--- config.mk ---
export PLATFORM = ihp-sg13g2
export DESIGN_NAME = seg7_reader_flat
export DESIGN_NICKNAME = d
export VERILOG_FILES = /design/src/rtl/seg7_reader_pkg.sv /design/src/rtl/seg7_reader_if.sv /design/src/rtl/seg7_pattern_lut.sv /design/src/rtl/seg7_reader.sv /design/src/flat_wrapper.sv
export SDC_FILE = /design/constraint.sdc
export NUM_CORES = 1
export LEC_CHECK = 0
export ABC_CLOCK_PERIOD_IN_PS = 2050
export BUFFER_PORTS_ARGS = -buffer_cell sg13g2_buf_2
export CAP_MARGIN = 5
export CORE_UTILIZATION = 47
export DETAILED_ROUTE_END_ITERATION = 10
export PLACE_DENSITY = 0.66
export SETUP_SLACK_MARGIN = 0.3
export SYNTH_ARGS = -nofsm -noshare
export SYNTH_HDL_FRONTEND = slang
export SYNTH_HIERARCHICAL = 1
export SYNTH_SLANG_ARGS = --single-unit
--- constraint.sdc ---
create_clock -name clk -period 2.05 [get_ports clk]
set_input_delay 0.205 -clock clk [delete_from_list [all_inputs] [get_ports clk]]
set_output_delay 0.205 -clock clk [all_outputs]
set_load 0.02 [all_outputs]
--- src/rtl/seg7_reader_pkg.sv ---
// Shared segment encodings and types for the 7-segment reader.
// Active-low segment order is {g,f,e,d,c,b,a}; a lit segment reads as 0.
package seg7_pkg;

  localparam logic [6:0] SEG_0     = 7'h40;
  localparam logic [6:0] SEG_1     = 7'h79;
  localparam logic [6:0] SEG_2     = 7'h24;
  localparam logic [6:0] SEG_3     = 7'h30;
  localparam logic [6:0] SEG_4     = 7'h19;
  localparam logic [6:0] SEG_5     = 7'h12;
  localparam logic [6:0] SEG_6     = 7'h02;
  localparam logic [6:0] SEG_7     = 7'h78;
  localparam logic [6:0] SEG_8     = 7'h00;
  localparam logic [6:0] SEG_9     = 7'h18;
  localparam logic [6:0] SEG_A     = 7'h08;
  localparam logic [6:0] SEG_B     = 7'h03;
  localparam logic [6:0] SEG_C     = 7'h46;
  localparam logic [6:0] SEG_D     = 7'h21;
  localparam logic [6:0] SEG_E     = 7'h06;
  localparam logic [6:0] SEG_F     = 7'h0E;
  localparam logic [6:0] SEG_BLANK = 7'h7F;

  typedef enum logic [1:0] {
    IDLE   = 2'd0,
    SETTLE = 2'd1,
    LOCKED = 2'd2
  } state_e;

  typedef struct packed {
    logic       is_digit;
    logic       is_blank;
    logic [3:0] value;
  } pattern_t;

endpackage

--- src/rtl/seg7_reader_if.sv ---
// Segment bus and decoded-digit signals between a display source and the reader.
// Optional lock_count member exists only when SEG7_READER_LOCK_COUNT_EN is defined.
interface seg7_reader_if;

  logic [6:0] seg_n;
  logic [3:0] digit;
  logic       valid;
  logic       locked;
  logic       err;
`ifdef SEG7_READER_LOCK_COUNT_EN
  logic [7:0] lock_count;

  modport master (output seg_n, input digit, valid, locked, err, lock_count);
  modport slave  (input seg_n, output digit, valid, locked, err, lock_count);
`else

  modport master (output seg_n, input digit, valid, locked, err);
  modport slave  (input seg_n, output digit, valid, locked, err);
`endif

endinterface

--- src/rtl/seg7_pattern_lut.sv ---
// Combinational classifier: 7-bit active-low pattern -> {is_digit, is_blank, value}.
// Kept standalone so a display checker can reuse the same table.
module seg7_pattern_lut
  import seg7_pkg::*;
(
    input  logic [6:0] pattern,
    output pattern_t   info
);

    always_comb begin
        // NOTE: defaulting every field first keeps this purely combinational (no latch).
        info = '{is_digit: 1'b1, is_blank: 1'b0, value: 4'h0};
        case (pattern)
            SEG_0:     info.value = 4'h0;
            SEG_1:     info.value = 4'h1;
            SEG_2:     info.value = 4'h2;
            SEG_3:     info.value = 4'h3;
            SEG_4:     info.value = 4'h4;
            SEG_5:     info.value = 4'h5;
            SEG_6:     info.value = 4'h6;
            SEG_7:     info.value = 4'h7;
            SEG_8:     info.value = 4'h8;
            SEG_9:     info.value = 4'h9;
            SEG_A:     info.value = 4'hA;
            SEG_B:     info.value = 4'hB;
            SEG_C:     info.value = 4'hC;
            SEG_D:     info.value = 4'hD;
            SEG_E:     info.value = 4'hE;
            SEG_F:     info.value = 4'hF;
            SEG_BLANK: begin
                info.is_digit = 1'b0;
                info.is_blank = 1'b1;
            end
            default:   info.is_digit = 1'b0;
        endcase
    end

endmodule

--- src/rtl/seg7_reader.sv ---
// Recovers the hex digit shown on an active-low 7-segment bus after a stability filter.
// Define SEG7_READER_LOCK_COUNT_EN to add an 8-bit wrapping count of valid pulses.
module seg7_reader
  import seg7_pkg::*;
#(
    parameter int unsigned STABLE_CYCLES = 4
) (
    input logic          clk,
    input logic          rst,
    seg7_reader_if.slave bus
);

    localparam logic [1:0] ST_IDLE   = IDLE;
    localparam logic [1:0] ST_SETTLE = SETTLE;
    localparam logic [1:0] ST_LOCKED = LOCKED;
    localparam logic [7:0] STABLE_CNT = 8'(STABLE_CYCLES);

    logic [6:0] s;
    logic [7:0] cnt;
    logic [7:0] cnt_next;
    logic [1:0] state;
    logic [3:0] digit_q;
    logic       valid_q;
    logic       locked_q;
    logic       err_q;
    pattern_t   info;
    logic       changed;
    logic       evaluate;
    logic       accept_new;

    seg7_pattern_lut u_lut (
        .pattern(bus.seg_n),
        .info   (info)
    );

    // A run is judged only while settling or on the edge it begins; with
    // STABLE_CYCLES=1 those coincide, so a fresh sample can be accepted at once.
    always_comb begin
        changed = (bus.seg_n != s);
        if (changed)
            cnt_next = 8'd1;
        else if (cnt == 8'hFF)
            cnt_next = cnt;
        else
            cnt_next = cnt + 8'd1;
        evaluate   = (cnt_next == STABLE_CNT) && (changed || state == ST_SETTLE);
        accept_new = evaluate && info.is_digit && (!locked_q || info.value != digit_q);
    end

    always_ff @(posedge clk) begin
        // NOTE: non-blocking assignments so every register samples pre-edge values.
        if (rst) begin
            s        <= SEG_BLANK;
            cnt      <= 8'd0;
            state    <= ST_IDLE;
            digit_q  <= 4'h0;
            valid_q  <= 1'b0;
            locked_q <= 1'b0;
            err_q    <= 1'b0;
        end else begin
            s       <= bus.seg_n;
            cnt     <= cnt_next;
            valid_q <= accept_new;
            if (evaluate) begin
                if (info.is_digit) begin
                    state    <= ST_LOCKED;
                    locked_q <= 1'b1;
                    err_q    <= 1'b0;
                    digit_q  <= info.value;
                end else begin
                    state    <= ST_IDLE;
                    locked_q <= 1'b0;
                    if (!info.is_blank)
                        err_q <= 1'b1;
                end
            end else if (changed) begin
                // Leaving LOCKED keeps locked_q high so a returning glitch stays silent.
                state <= ST_SETTLE;
            end
        end
    end

    assign bus.digit  = digit_q;
    assign bus.valid  = valid_q;
    assign bus.locked = locked_q;
    assign bus.err    = err_q;

`ifdef SEG7_READER_LOCK_COUNT_EN
    logic [7:0] lock_count_q;

    always_ff @(posedge clk) begin
        if (rst)
            lock_count_q <= 8'd0;
        else if (accept_new)
            lock_count_q <= lock_count_q + 8'd1;
    end

    assign bus.lock_count = lock_count_q;
`endif

endmodule

--- src/flat_wrapper.sv ---
// flat-port wrapper written by rule: the top's interface ports become plain ports
module seg7_reader_flat import seg7_pkg::*;
#(
    parameter int unsigned STABLE_CYCLES = 4
)
  (clk, rst, bus_seg_n, bus_digit, bus_valid, bus_locked, bus_err);
  seg7_reader_if bus_i ();
  input logic clk;
  input logic rst;
  input wire logic [$bits(bus_i.seg_n)-1:0] bus_seg_n;
  output wire logic [$bits(bus_i.digit)-1:0] bus_digit;
  output wire logic [$bits(bus_i.valid)-1:0] bus_valid;
  output wire logic [$bits(bus_i.locked)-1:0] bus_locked;
  output wire logic [$bits(bus_i.err)-1:0] bus_err;
  assign bus_i.seg_n = bus_seg_n;
  assign bus_digit = bus_i.digit;
  assign bus_valid = bus_i.valid;
  assign bus_locked = bus_i.locked;
  assign bus_err = bus_i.err;
  seg7_reader #(.STABLE_CYCLES(STABLE_CYCLES)) u_core (.clk(clk), .rst(rst), .bus(bus_i));
endmodule
==> results.md, run 1 <==
* Endpoints failing hold at 0
* PwrDens at about 280 mW/mm^2
* Max_cap viols at 0
* # fillers at 350
* Pin count of the biggest net entering global routing at 9
* Worst path arrival time at roughly 1.6 ns
* Worst Skew at 0.00317 ns
* ANT cells at 0
* Area of the multi-input gates at 0.00151 mm^2
* Tap cells at 0
* Slew Limit Headroom at 80.8%
* Placement Cell Area at 0.00313 mm^2
* Dpl hpwl at between 3 and 4 mm
* Status: complete, no violations
* CP Capture Type: flop
* Synth top area cells: dfrbpq_1 (41%), a21oi_1 (5.0%), xor2_1 (4.5%)
* Post-route setup TNS at 0 ns
* Tcrit/Tclk final at approximately three quarters
* Hold WC Path Type: in2reg
* Post-synthesis cell area at about 0.0029 mm^2
* DRT iter0 DRCs at between 100 and 150
* Largest driver fanout on the critical path at 7
* CTS root buf: buf_4
* Initial antenna violation count at 0
* Startpoint types: input port
* Synth unique cells at 34
* Die ar. at approximately 0.013 mm^2
* RePlAce Congestion at ~0.48
* Post-CTS Hold Buffers at 0
* Final instance area at about 0.0032 mm^2
* Routed wire per std cell at about 22 um
* Area Growth Syn to Fin at 11.0%
* Area share of the largest cell type after synthesis at 40.5%
* Nets at 240
* Commonest cells post-synth: dfrbpq_1 (24), a21oi_1 (16), o21ai_1 (14)
* Max Freq at ~0.64 GHz
* Clock sinks at 24
* TritonCTS Buffers at 5
* Clock Pin Slew Worst Setup and Hold Paths at 0.05 ns
* Storage element area at about 0.0012 mm^2
* Yosys top cell by area: dfrbpq_1
* Die width at roughly 110 um
* IO Pins at 16
* Cell Rows at 20
* Min cycle time layout at roughly 1.6 ns
* Clock Tree Buf Depth at 2
* Initial Utilization at 49.1%
* Hold Path Stages at 2
* Synth Flop Type: dfrbpq_1
* Global-route wire length before repair at 8.41 mm
* Total power at between 0.0009 and 0.001 W
* Leakage dissipation at about 180 nW
* Crit Path Category: in2reg
* RSZ-0062 raised after global routing: false
* Antenna Nets Post-Route at 0
* Finished Layout Cells at 229
* Vias in the first global route at ~1.4k
* Top-count cell post-synth: dfrbpq_1
* Slew @ Worst Pin at 0.482 ns
* Vias per cell at 6.16
* Worst r2r path cells at 5
* Register bit total from synthesis at 24
* CTS H-tree lvls at 2
* Final setup vio count at 0
* Sequential share of the synthesized area at between 40% and 50%
* Placed cell count at ~220
* Req. time, crit path at between 2 and 2.5 ns
* Worst skew pair latency at about 0.19 ns
* Final WL at 4.98 mm
* Layout cell share with drive strength beyond 1 at roughly an eighth
* Final max-slew violation count at 0
* DRC viols at 0
* Remaining Overflow, GRT at 0
* Tot GR Track Use at about 5.8%
* Detailed-route via count at roughly 1.4k
* Mean Syn Cell Area at between 15 and 20 um^2
* Ys Warns at 5
* IR drop worst, VDD at around 2400 uV
* Core Footprint at approximately 0.006 mm^2
* Die height at around 110 um
* Post-synthesis cell count at approximately 180
* First drt pass iteration count at 4
* CTS tree: built
* End-of-flow core utilization at a little over half
* PortBufs at 15
* Max-fanout violation count at 0
## per-stage QoR
stage	hold slack (ns)	setup WS, ns
floorplan	0.268	0.537
global placement	0.284	0.230
detailed placement	0.292	0.0900
CTS	0.240	0.442
global route	0.240	0.377
finish	0.242	0.497
## layout by cell type (no fill, tap or decap), drive strengths merged, types with 6 or more instances in the layout
cell type	netlist	routed
and2	9	9
tiehi	1	24
a21oi	16	16
buf	11	36
or2	11	11
nand2b	7	7
xor2	9	9
nand4	8	8
xnor2	6	6
nor2	6	6
nor3	9	9
o21ai	14	14
dfrbpq	24	24
nand3	7	7
## per-layer routing
layer	share of wire, %	wire, um	vias up	GRT usage (%)
Metal1	-	-	734	-
Metal2	58	2900	631	15.6
Metal3	37	1850	45	8.14
Metal4	4.5	224	0	0.413
Metal5	0	0	-	0
## worst paths after layout
path,start,to,slack [ns]
max,bus_seg_n[0],u_core/bus.valid$_SDFF_PP0_,0.50
min,rst,u_core/s[5]$_SDFF_PP1_,0.24
max reg2reg,u_core/cnt[4]$_SDFF_PP0_,u_core/bus.digit[3]$_SDFFE_PP0P_,0.67
min reg2reg,u_core/bus.err$_SDFFE_PP0P_,u_core/bus.err$_SDFFE_PP0P_,0.30
## critical path, stage by stage
cell,delay (ns)
buf_2,0.09
buf_1,0.15
nand3b_1,0.11
a221oi_1,0.19
or3_1,0.15
or4_1,0.10
and4_1,0.13
nand4_1,0.13
buf_4,0.13
or2_1,0.13
nor3_2,0.09
## area by class of cell
type / instances / share of cell area (%)
flip-flops and latches: 24 / 36.5
multi-input cells: 140 / 46.9
tie cells: 24 / 5.41
inverters: 5 / 0.845
clock buffers: 5 / 2.25
repair buffers: 31 / 8.11
## report_power, final
part | internal (W) | switching [W]
sequential | 0.000629 | 0.00000310
combinational | 0.0000312 | 0.0000482
clock | 0.0000901 | 0.000100
total | 0.000750 | 0.000151
## kinds of logic after synthesis
logic type	Yosys count	synth area share, %
buffers and inverters	16	7.19
XOR/XNOR	15	7.50
multiplexers	1	0.625
AND/OR/NAND/NOR	88	31.8
AO/OA/AOI/OAI	36	12.1
other	1	0.250
flip-flops	24	40.5
## flip-flops by register name (all words and copies together) (netlist names)
signal and flops:
u_core/state 2, u_core/bus.digit 4, u_core/bus.err 1, u_core/bus.valid 1
u_core/bus.locked 1, u_core/cnt 8, u_core/s 7
## repair_timing
action                     CTS  global route
setup buffers                1             1
setup endpoints to repair    2             3
pin swaps                    1             1
cloned                       0             0
gates resized for setup      0             0
No activity file was read; power rests on OpenSTA's default activity.
==> run 2, diff against run 1 <==
--- a/config.mk
+++ b/config.mk
@@ -5,7 +5,8 @@
 export SDC_FILE = /design/constraint.sdc
 export NUM_CORES = 1
 export LEC_CHECK = 0
-export ABC_CLOCK_PERIOD_IN_PS = 2050
+export ABC_AREA = 1
+export ABC_CLOCK_PERIOD_IN_PS = 1450
 export BUFFER_PORTS_ARGS = -buffer_cell sg13g2_buf_2
 export CAP_MARGIN = 5
 export CORE_UTILIZATION = 47
==> constraint.sdc (replaced) <==
create_clock -name clk -period 1.45 [get_ports clk]
set_input_delay 0.145 -clock clk [delete_from_list [all_inputs] [get_ports clk]]
set_output_delay 0.145 -clock clk [all_outputs]
set_load 0.02 [all_outputs]
==> run 2 against run 1 <==
Compared with the run above:
- synthesized cell count up 18%
- critical path depth up 3
- via count up 0.64%
- combinational power up 37%
- clock power up 55%
- sequential cell count unchanged
- worst setup slack worse by 0.44 ns
- register-to-register slack worse by 0.61 ns
- wire length up 1.9%
- synthesized area down 0.75%
==> results.md, run 2 <==
* Pin count of the biggest net entering global routing at 9
* Initial Utilization at between 40% and 50%
* Max-fanout violation count at 0
* Crit path top cell by count: buf_1
* Min cycle time layout at 1.39 ns
* Max_cap viols at 0
* CP delay by family, top: buffers and inverters
* Clock sinks at 24
* Synth Flop Type: dfrbpq_1
* Synth unique cells at 24
* CP bufs+invs at 11
* TritonCTS Buffers at 5
* Remaining Overflow, GRT at 0
* Max Freq at between 0.7 and 0.8 GHz
* Nets at 297
* Final max-slew violation count at 0
* Yosys top cell by area: dfrbpq_1
* Clock Pin Slew Worst Setup and Hold Paths at 0.05 ns
* Worst r2r path cells at 14
* Post-synthesis cell area at 0.00288 mm^2
* Status: complete, no violations
* Metal2 Wirelength at 3.14 mm
* Worst path arrival time at ~1.5 ns
* RSZ-0062 raised after global routing: true
* DRT iter0 DRCs at 54
* DRC viols at 0
* Startpoint types: flop
* RePlAce Congestion at 0.454
* Finished Layout Cells at slightly below 300
* Die ar. at 0.0128 mm^2
* DR WL Metal4 at 108 um
* Crit Path Category: reg2reg
* Die height at roughly 110 um
* Crit path cell chain: nand3_1 > xnor2_1 > buf_1 > buf_1 > buf_1 > buf_1 > buf_1 > buf_1 > buf_1 > buf_1 > buf_1 > buf_2 > inv_2 > a21oi_2
* Hold Path Stages at 2
* Register bit total from synthesis at 24
* CTS root buf: buf_4
* Most frequent cells in the layout: buf_1 (31), nand2_1 (29), tiehi (24)
* Tcrit/Tclk final at a little over nine tenths
* Largest family of logic cells by synthesized area: simple AND/OR/NAND/NOR gates
* Area share of the largest cell type after synthesis at 40.8%
* PortBufs at 15
* Placement Cell Area at roughly 0.0032 mm^2
* Crit path largest cell delay at 0.20 ns
* IO Pins at 16
* Final setup vio count at 0
* Hold WC Path Type: in2reg
* Compound-gate portion of the synthesized area at ~2.8%
* Layout cell share with drive strength beyond 1 at 27.3%
* Antenna Nets Post-Route at 0
* Top reg by flops: u_core/cnt
* Dpl hpwl at approximately 3.7 mm
* Placed cell count at 254
* Endpoints failing hold at 0
* # fillers at 348
* Routed wire length on Metal3 at between 1.5 and 2 mm
* Final WL at about 5 mm
* Clock Tree Buf Depth at 2
* Leakage dissipation at between 150 and 200 nW
* Routed wire per std cell at around 18 um
* IR drop worst, VDD at approximately 3800 uV
* Sequential share of the synthesized area at between 40% and 50%
* Req. time, crit path at around 1.5 ns
* Synth top area cells: dfrbpq_1 (41%), nand2_1 (8.1%), nor2_2 (6.8%)
* First drt pass iteration count at 6
* CTS tree: built
* Max reg flops at 8
* Detailed-route via count at ~1.4k
* Vias in the first global route at 1,443
* Core Footprint at just under 0.006 mm^2
* XOR/XNOR Fraction of Synth Area at 6.05%
* Tap cells at 0
* Worst Skew at between 0.002 and 0.0025 ns
* Most common cell after layout, fill and taps aside: buf_1
* Tot GR Track Use at ~5.9%
* CTS H-tree lvls at 2
* CP Capture Type: flop
* Simple-gate share of the synthesized area at between 40 and 50%
* Vias per cell at roughly 4.9
* Post-synthesis cell count at ~210
* Area Growth Syn to Fin at 23.2%
* CP max stage cell: dfrbpq_2
* PwrDens at ~370 mW/mm^2
* Die width at 113 um
* Top-count cell post-synth: nand2_1
* ANT cells at 0
* Initial antenna violation count at 0
* Crit. path cell count at 14
* Largest driver fanout on the critical path at 3
* Cell Rows at 20
* Final instance area at ~0.0035 mm^2
* Post-CTS Hold Buffers at 0
* Mux cell area share after synthesis at 0%
* Worst skew pair latency at around 0.19 ns
* Slew Limit Headroom at between 90% and 100%
* Mean Syn Cell Area at between 10 and 15 um^2
* Slew @ Worst Pin at between 0.2 and 0.25 ns
* Commonest cells post-synth: nand2_1 (32), dfrbpq_1 (24), nor2_1 (24), nand3_1 (21), nor2_2 (18)
* Ys Warns at 5
* Global-route wire length before repair at between 8 and 9 mm
==> run 2: changes by cell type after synthesis, sizes merged, moves of 7 or more <==
cell   previous run  this run
nand2             5        48
nor2              6        42
inv               5        22
nand3             7        21
o21ai            14         1
or2              11         0
buf              11         2
a21oi            16         8
and2              9         1
xor2              9         2
==> run 2: timing repair <==
action	4_1_cts	5_1_grt
gates cloned	0	0
setup buffers	23	4
setup endpoints to repair	9	17
resized for setup	3	8
pin swaps	14	13
==> run 2: cell type report <==
cell class	count	area, um^2	share of cell area (%)
timing repair buffer	47	381	10.7
tie	24	174	4.91
inverter	22	131	3.68
multi-input combinational	164	1590	44.7
sequential	24	1180	33.3
clock buffer	8	94.3	2.66
==> run 2: logic make-up after synthesis <==
group,Yosys count
AO/OA/AOI/OAI,9
flip-flops,24
other,1
buffers and inverters,24
XOR/XNOR,12
AND/OR/NAND/NOR,143
==> run 2: worst reg2reg max path: cells and delay by family (launching register included) <==
kind                      cells  stage delay (ns)
buffers and inverters        11             0.73
DFF                           1             0.20
and+or+nand+nor               1             0.14
xor gates and xnor gates      1             0.14
AOI/OAI and AO/OA             1             0.06
==> run 2: worst paths after layout <==
path	slack, ns	endpoint	from
worst min register to register	0.30	u_core/bus.err$_SDFFE_PP0P_	u_core/bus.err$_SDFFE_PP0P_
worst min-delay path	0.09	u_core/cnt[0]$_SDFF_PP0_	rst
worst max register to register	0.06	u_core/cnt[3]$_SDFF_PP0_	u_core/cnt[2]$_SDFF_PP0_
worst max-delay path	0.06	u_core/cnt[3]$_SDFF_PP0_	u_core/cnt[2]$_SDFF_PP0_
==> run 2: through the flow <==
step                      hold WS (ns)  worst slack (ns)  utilization (%)  setup TNS (ns)  power (W)
after floorplan                  0.198             0.303                -               0   0.000973
after global placement           0.283            0.0736             54.7               0    0.00101
after detailed placement         0.282            0.0704             54.7               0    0.00101
after CTS                       0.0782             0.147             59.4               0    0.00130
after global routing            0.0759           -0.0671             60.4          -0.403    0.00134
final                           0.0867            0.0565             60.4               0    0.00130
==> run 2: report_power, final <==
group	internal [W]	total [W]	switching [W]
clock	0.000150	0.000294	0.000143
combinational	0.0000412	0.000109	0.0000680
sequential	0.000890	0.000893	0.00000349
total	0.00108	0.00130	0.000215
==> run 2: per-layer routing <==
metal	track usage, %	vias to the layer above	part of all wire [%]
Metal5	0	-	0
Metal4	0	0	2.1
Metal3	8.03	21	36
Metal2	16.6	580	62
Metal1	-	818	-
==> run 3, diff against run 2 <==
--- a/config.mk
+++ b/config.mk
@@ -6,12 +6,14 @@
 export NUM_CORES = 1
 export LEC_CHECK = 0
 export ABC_AREA = 1
-export ABC_CLOCK_PERIOD_IN_PS = 1450
+export ABC_CLOCK_PERIOD_IN_PS = 1710
 export BUFFER_PORTS_ARGS = -buffer_cell sg13g2_buf_2
 export CAP_MARGIN = 5
-export CORE_UTILIZATION = 47
+export CELL_PAD_IN_SITES_DETAIL_PLACEMENT = 0
+export CELL_PAD_IN_SITES_GLOBAL_PLACEMENT = 2
+export CORE_UTILIZATION = 40
 export DETAILED_ROUTE_END_ITERATION = 10
-export PLACE_DENSITY = 0.66
+export PLACE_DENSITY_LB_ADDON = 0.1
 export SETUP_SLACK_MARGIN = 0.3
 export SYNTH_ARGS = -nofsm -noshare
 export SYNTH_HDL_FRONTEND = slang
==> constraint.sdc (replaced) <==
create_clock -name clk -period 1.71 [get_ports clk]
set_input_delay 0.171 -clock clk [delete_from_list [all_inputs] [get_ports clk]]
set_output_delay 0.171 -clock clk [all_outputs]
set_load 0.02 [all_outputs]
==> run 3 against run 2 <==
Compared with the run above:
- sequential power fell by 15%
- global-route usage down 0.75 points
- core utilization down 12 points
- sequential cell count is the same
- worst setup slack improved by 0.23 ns
- critical path depth shrank 3
- clock power decreased by 23%
- final area fell by 5.0%
==> results.md, run 3 (synthesis results as in run 2) <==
* Largest driver fanout on the critical path at 5
* Total power at between 0.001 and 0.0015 W
* Clock Pin Slew Worst Setup and Hold Paths at about 0.040 ns
* Most frequent cells in the layout: nand2_1 (30), tiehi (24), nor2_1 (23)
* Crit path largest cell delay at approximately 0.22 ns
* Setup WS post-layout at between 0.2 and 0.3 ns
* Final max-slew violation count at 0
* Leakage dissipation at roughly 230 nW
* Crit path cell chain: nand3_1 > nor2b_2 > nand3_1 > nor2_2 > nand2_2 > nand2_2 > nor2_1 > nand3_1 > buf_4 > nand3_1 > nand2_1
* ANT cells at 0
* Global-route wire length before repair at slightly above 8 mm
* Max-fanout violation count at 0
* Hold WC Path Type: in2reg
* Max reg flops at 8
* Vias per cell at about 5.0
* RSZ-0062 raised after global routing: true
* Tap cells at 0
* CTS tree: built
* Cell Rows at 22
* IO Pins at 16
* Area of the multi-input gates at 0.00157 mm^2
* Final setup vio count at 0
* Min cycle time layout at 1.42 ns
* TritonCTS Buffers at 5
* Top reg by flops: u_core/cnt
* DRC viols at 0
* Max Freq at around 0.70 GHz
* Nets at ~280
* Final WL at between 5 and 6 mm
* Metal2 Wirelength at roughly 3 mm
* RePlAce Congestion at 0.484
* Dpl hpwl at about 4 mm
* Post-route setup TNS at 0 ns
* Routed wire per std cell at ~19 um
* Crit Path Category: reg2reg
* Tot GR Track Use at slightly above 5%
* Req. time, crit path at ~1.8 ns
* CTS H-tree lvls at 2
* Area Growth Syn to Fin at 17.0%
* Endpoints failing hold at 0
* Tcrit/Tclk final at between 80% and 90%
* Routed wire length on Metal3 at ~2.0 mm
* DR WL Metal4 at 71 um
* Worst skew pair latency at around 0.19 ns
* Storage element area at 0.00118 mm^2
* CP delay by family, top: simple AND/OR/NAND/NOR gates
* Vias in the first global route at roughly 1.4k
* # fillers at approximately 470
* Pin count of the biggest net entering global routing at 9
* Slew Limit Headroom at about 92%
* Pre-CTS WS at ~0.25 ns
* Startpoint types: flop
* CP max stage cell: dfrbpq_2
* Die height at roughly 120 um
* Placement Cell Area at approximately 0.0032 mm^2
* Clock Tree Buf Depth at 2
* Clock sinks at 24
* CTS root buf: buf_4
* PortBufs at 15
* Worst Skew at between 0.007 and 0.008 ns
* Detailed-route via count at 1,341
* IR drop worst, VDD at 1510 uV
* Crit path top cell by count: nand3_1
* Initial Utilization at between 40% and 50%
* DRT iter0 DRCs at 86
* Initial antenna violation count at 0
* Status: complete, no violations
* Final instance area at approximately 0.0034 mm^2
* Layout cell share with drive strength beyond 1 at about a quarter
* Worst path arrival time at around 1.5 ns
* CP Capture Type: flop
* First drt pass iteration count at 4
* Remaining Overflow, GRT at 0
* Die ar. at 0.0144 mm^2
* Die width at 120 um
* Core Footprint at roughly 0.007 mm^2
* Max_cap viols at 0
* PwrDens at about 320 mW/mm^2
* Antenna Nets Post-Route at 0
* Slew @ Worst Pin at about 0.21 ns
* CP bufs+invs at 1
* Most common cell after layout, fill and taps aside: nand2_1
## run 3: cell count changes in the layout (fill, tap and decap cells not counted), sizes merged
cell	previous run	this run
buf	55	34
## run 3: worst paths after layout
check / end / slack, ns / start / cells after the start
max: u_core/bus.digit[1]$_SDFFE_PP0P_ / 0.29 / u_core/cnt[0]$_SDFF_PP0_ / 11
min: u_core/cnt[0]$_SDFF_PP0_ / 0.11 / rst / 2
max reg2reg: u_core/bus.digit[1]$_SDFFE_PP0P_ / 0.29 / u_core/cnt[0]$_SDFF_PP0_ / 11
min reg2reg: u_core/bus.err$_SDFFE_PP0P_ / 0.31 / u_core/bus.err$_SDFFE_PP0P_ / 2
## run 3: final cells by class
| class | count | share of cell area, % |
|---|---|---|
| multi-input combinational | 164 | 46.6 |
| sequential | 24 | 35.0 |
| timing repair buffer | 29 | 7.32 |
| tie | 24 | 5.17 |
| inverter | 22 | 3.82 |
| clock buffer | 5 | 2.15 |
## run 3: metrics by stage
| step | hold WS (ns) | instances | utilization [%] |
|---|---|---|---|
| after CTS | 0.105 | 258 | 46.6 |
| after global routing | 0.104 | 268 | 48.0 |
| final | 0.109 | 268 | 48.0 |
| after global placement | 0.298 | 253 | 45.5 |
| after detailed placement | 0.309 | 253 | 45.5 |
| after floorplan | 0.224 | 236 | - |
## run 3: power breakdown
part / internal [W] / switching, W
sequential: 0.000755 / 0.00000342
clock: 0.000108 / 0.000118
combinational: 0.0000349 / 0.0000569
## run 3: timing repair
item	in CTS	in global routing
endpoints found under the setup margin	0	8
setup buffers	0	10
hold buffers	0	0
gates resized for setup	0	6
## run 3: layer usage
layer | vias to the layer above | share of wire (%) | GRT usage [%]
Metal5 | - | 0 | 0
Metal4 | 0 | 1.4 | 0
Metal3 | 10 | 40 | 7.90
Metal2 | 551 | 59 | 13.3
Metal1 | 780 | - | -
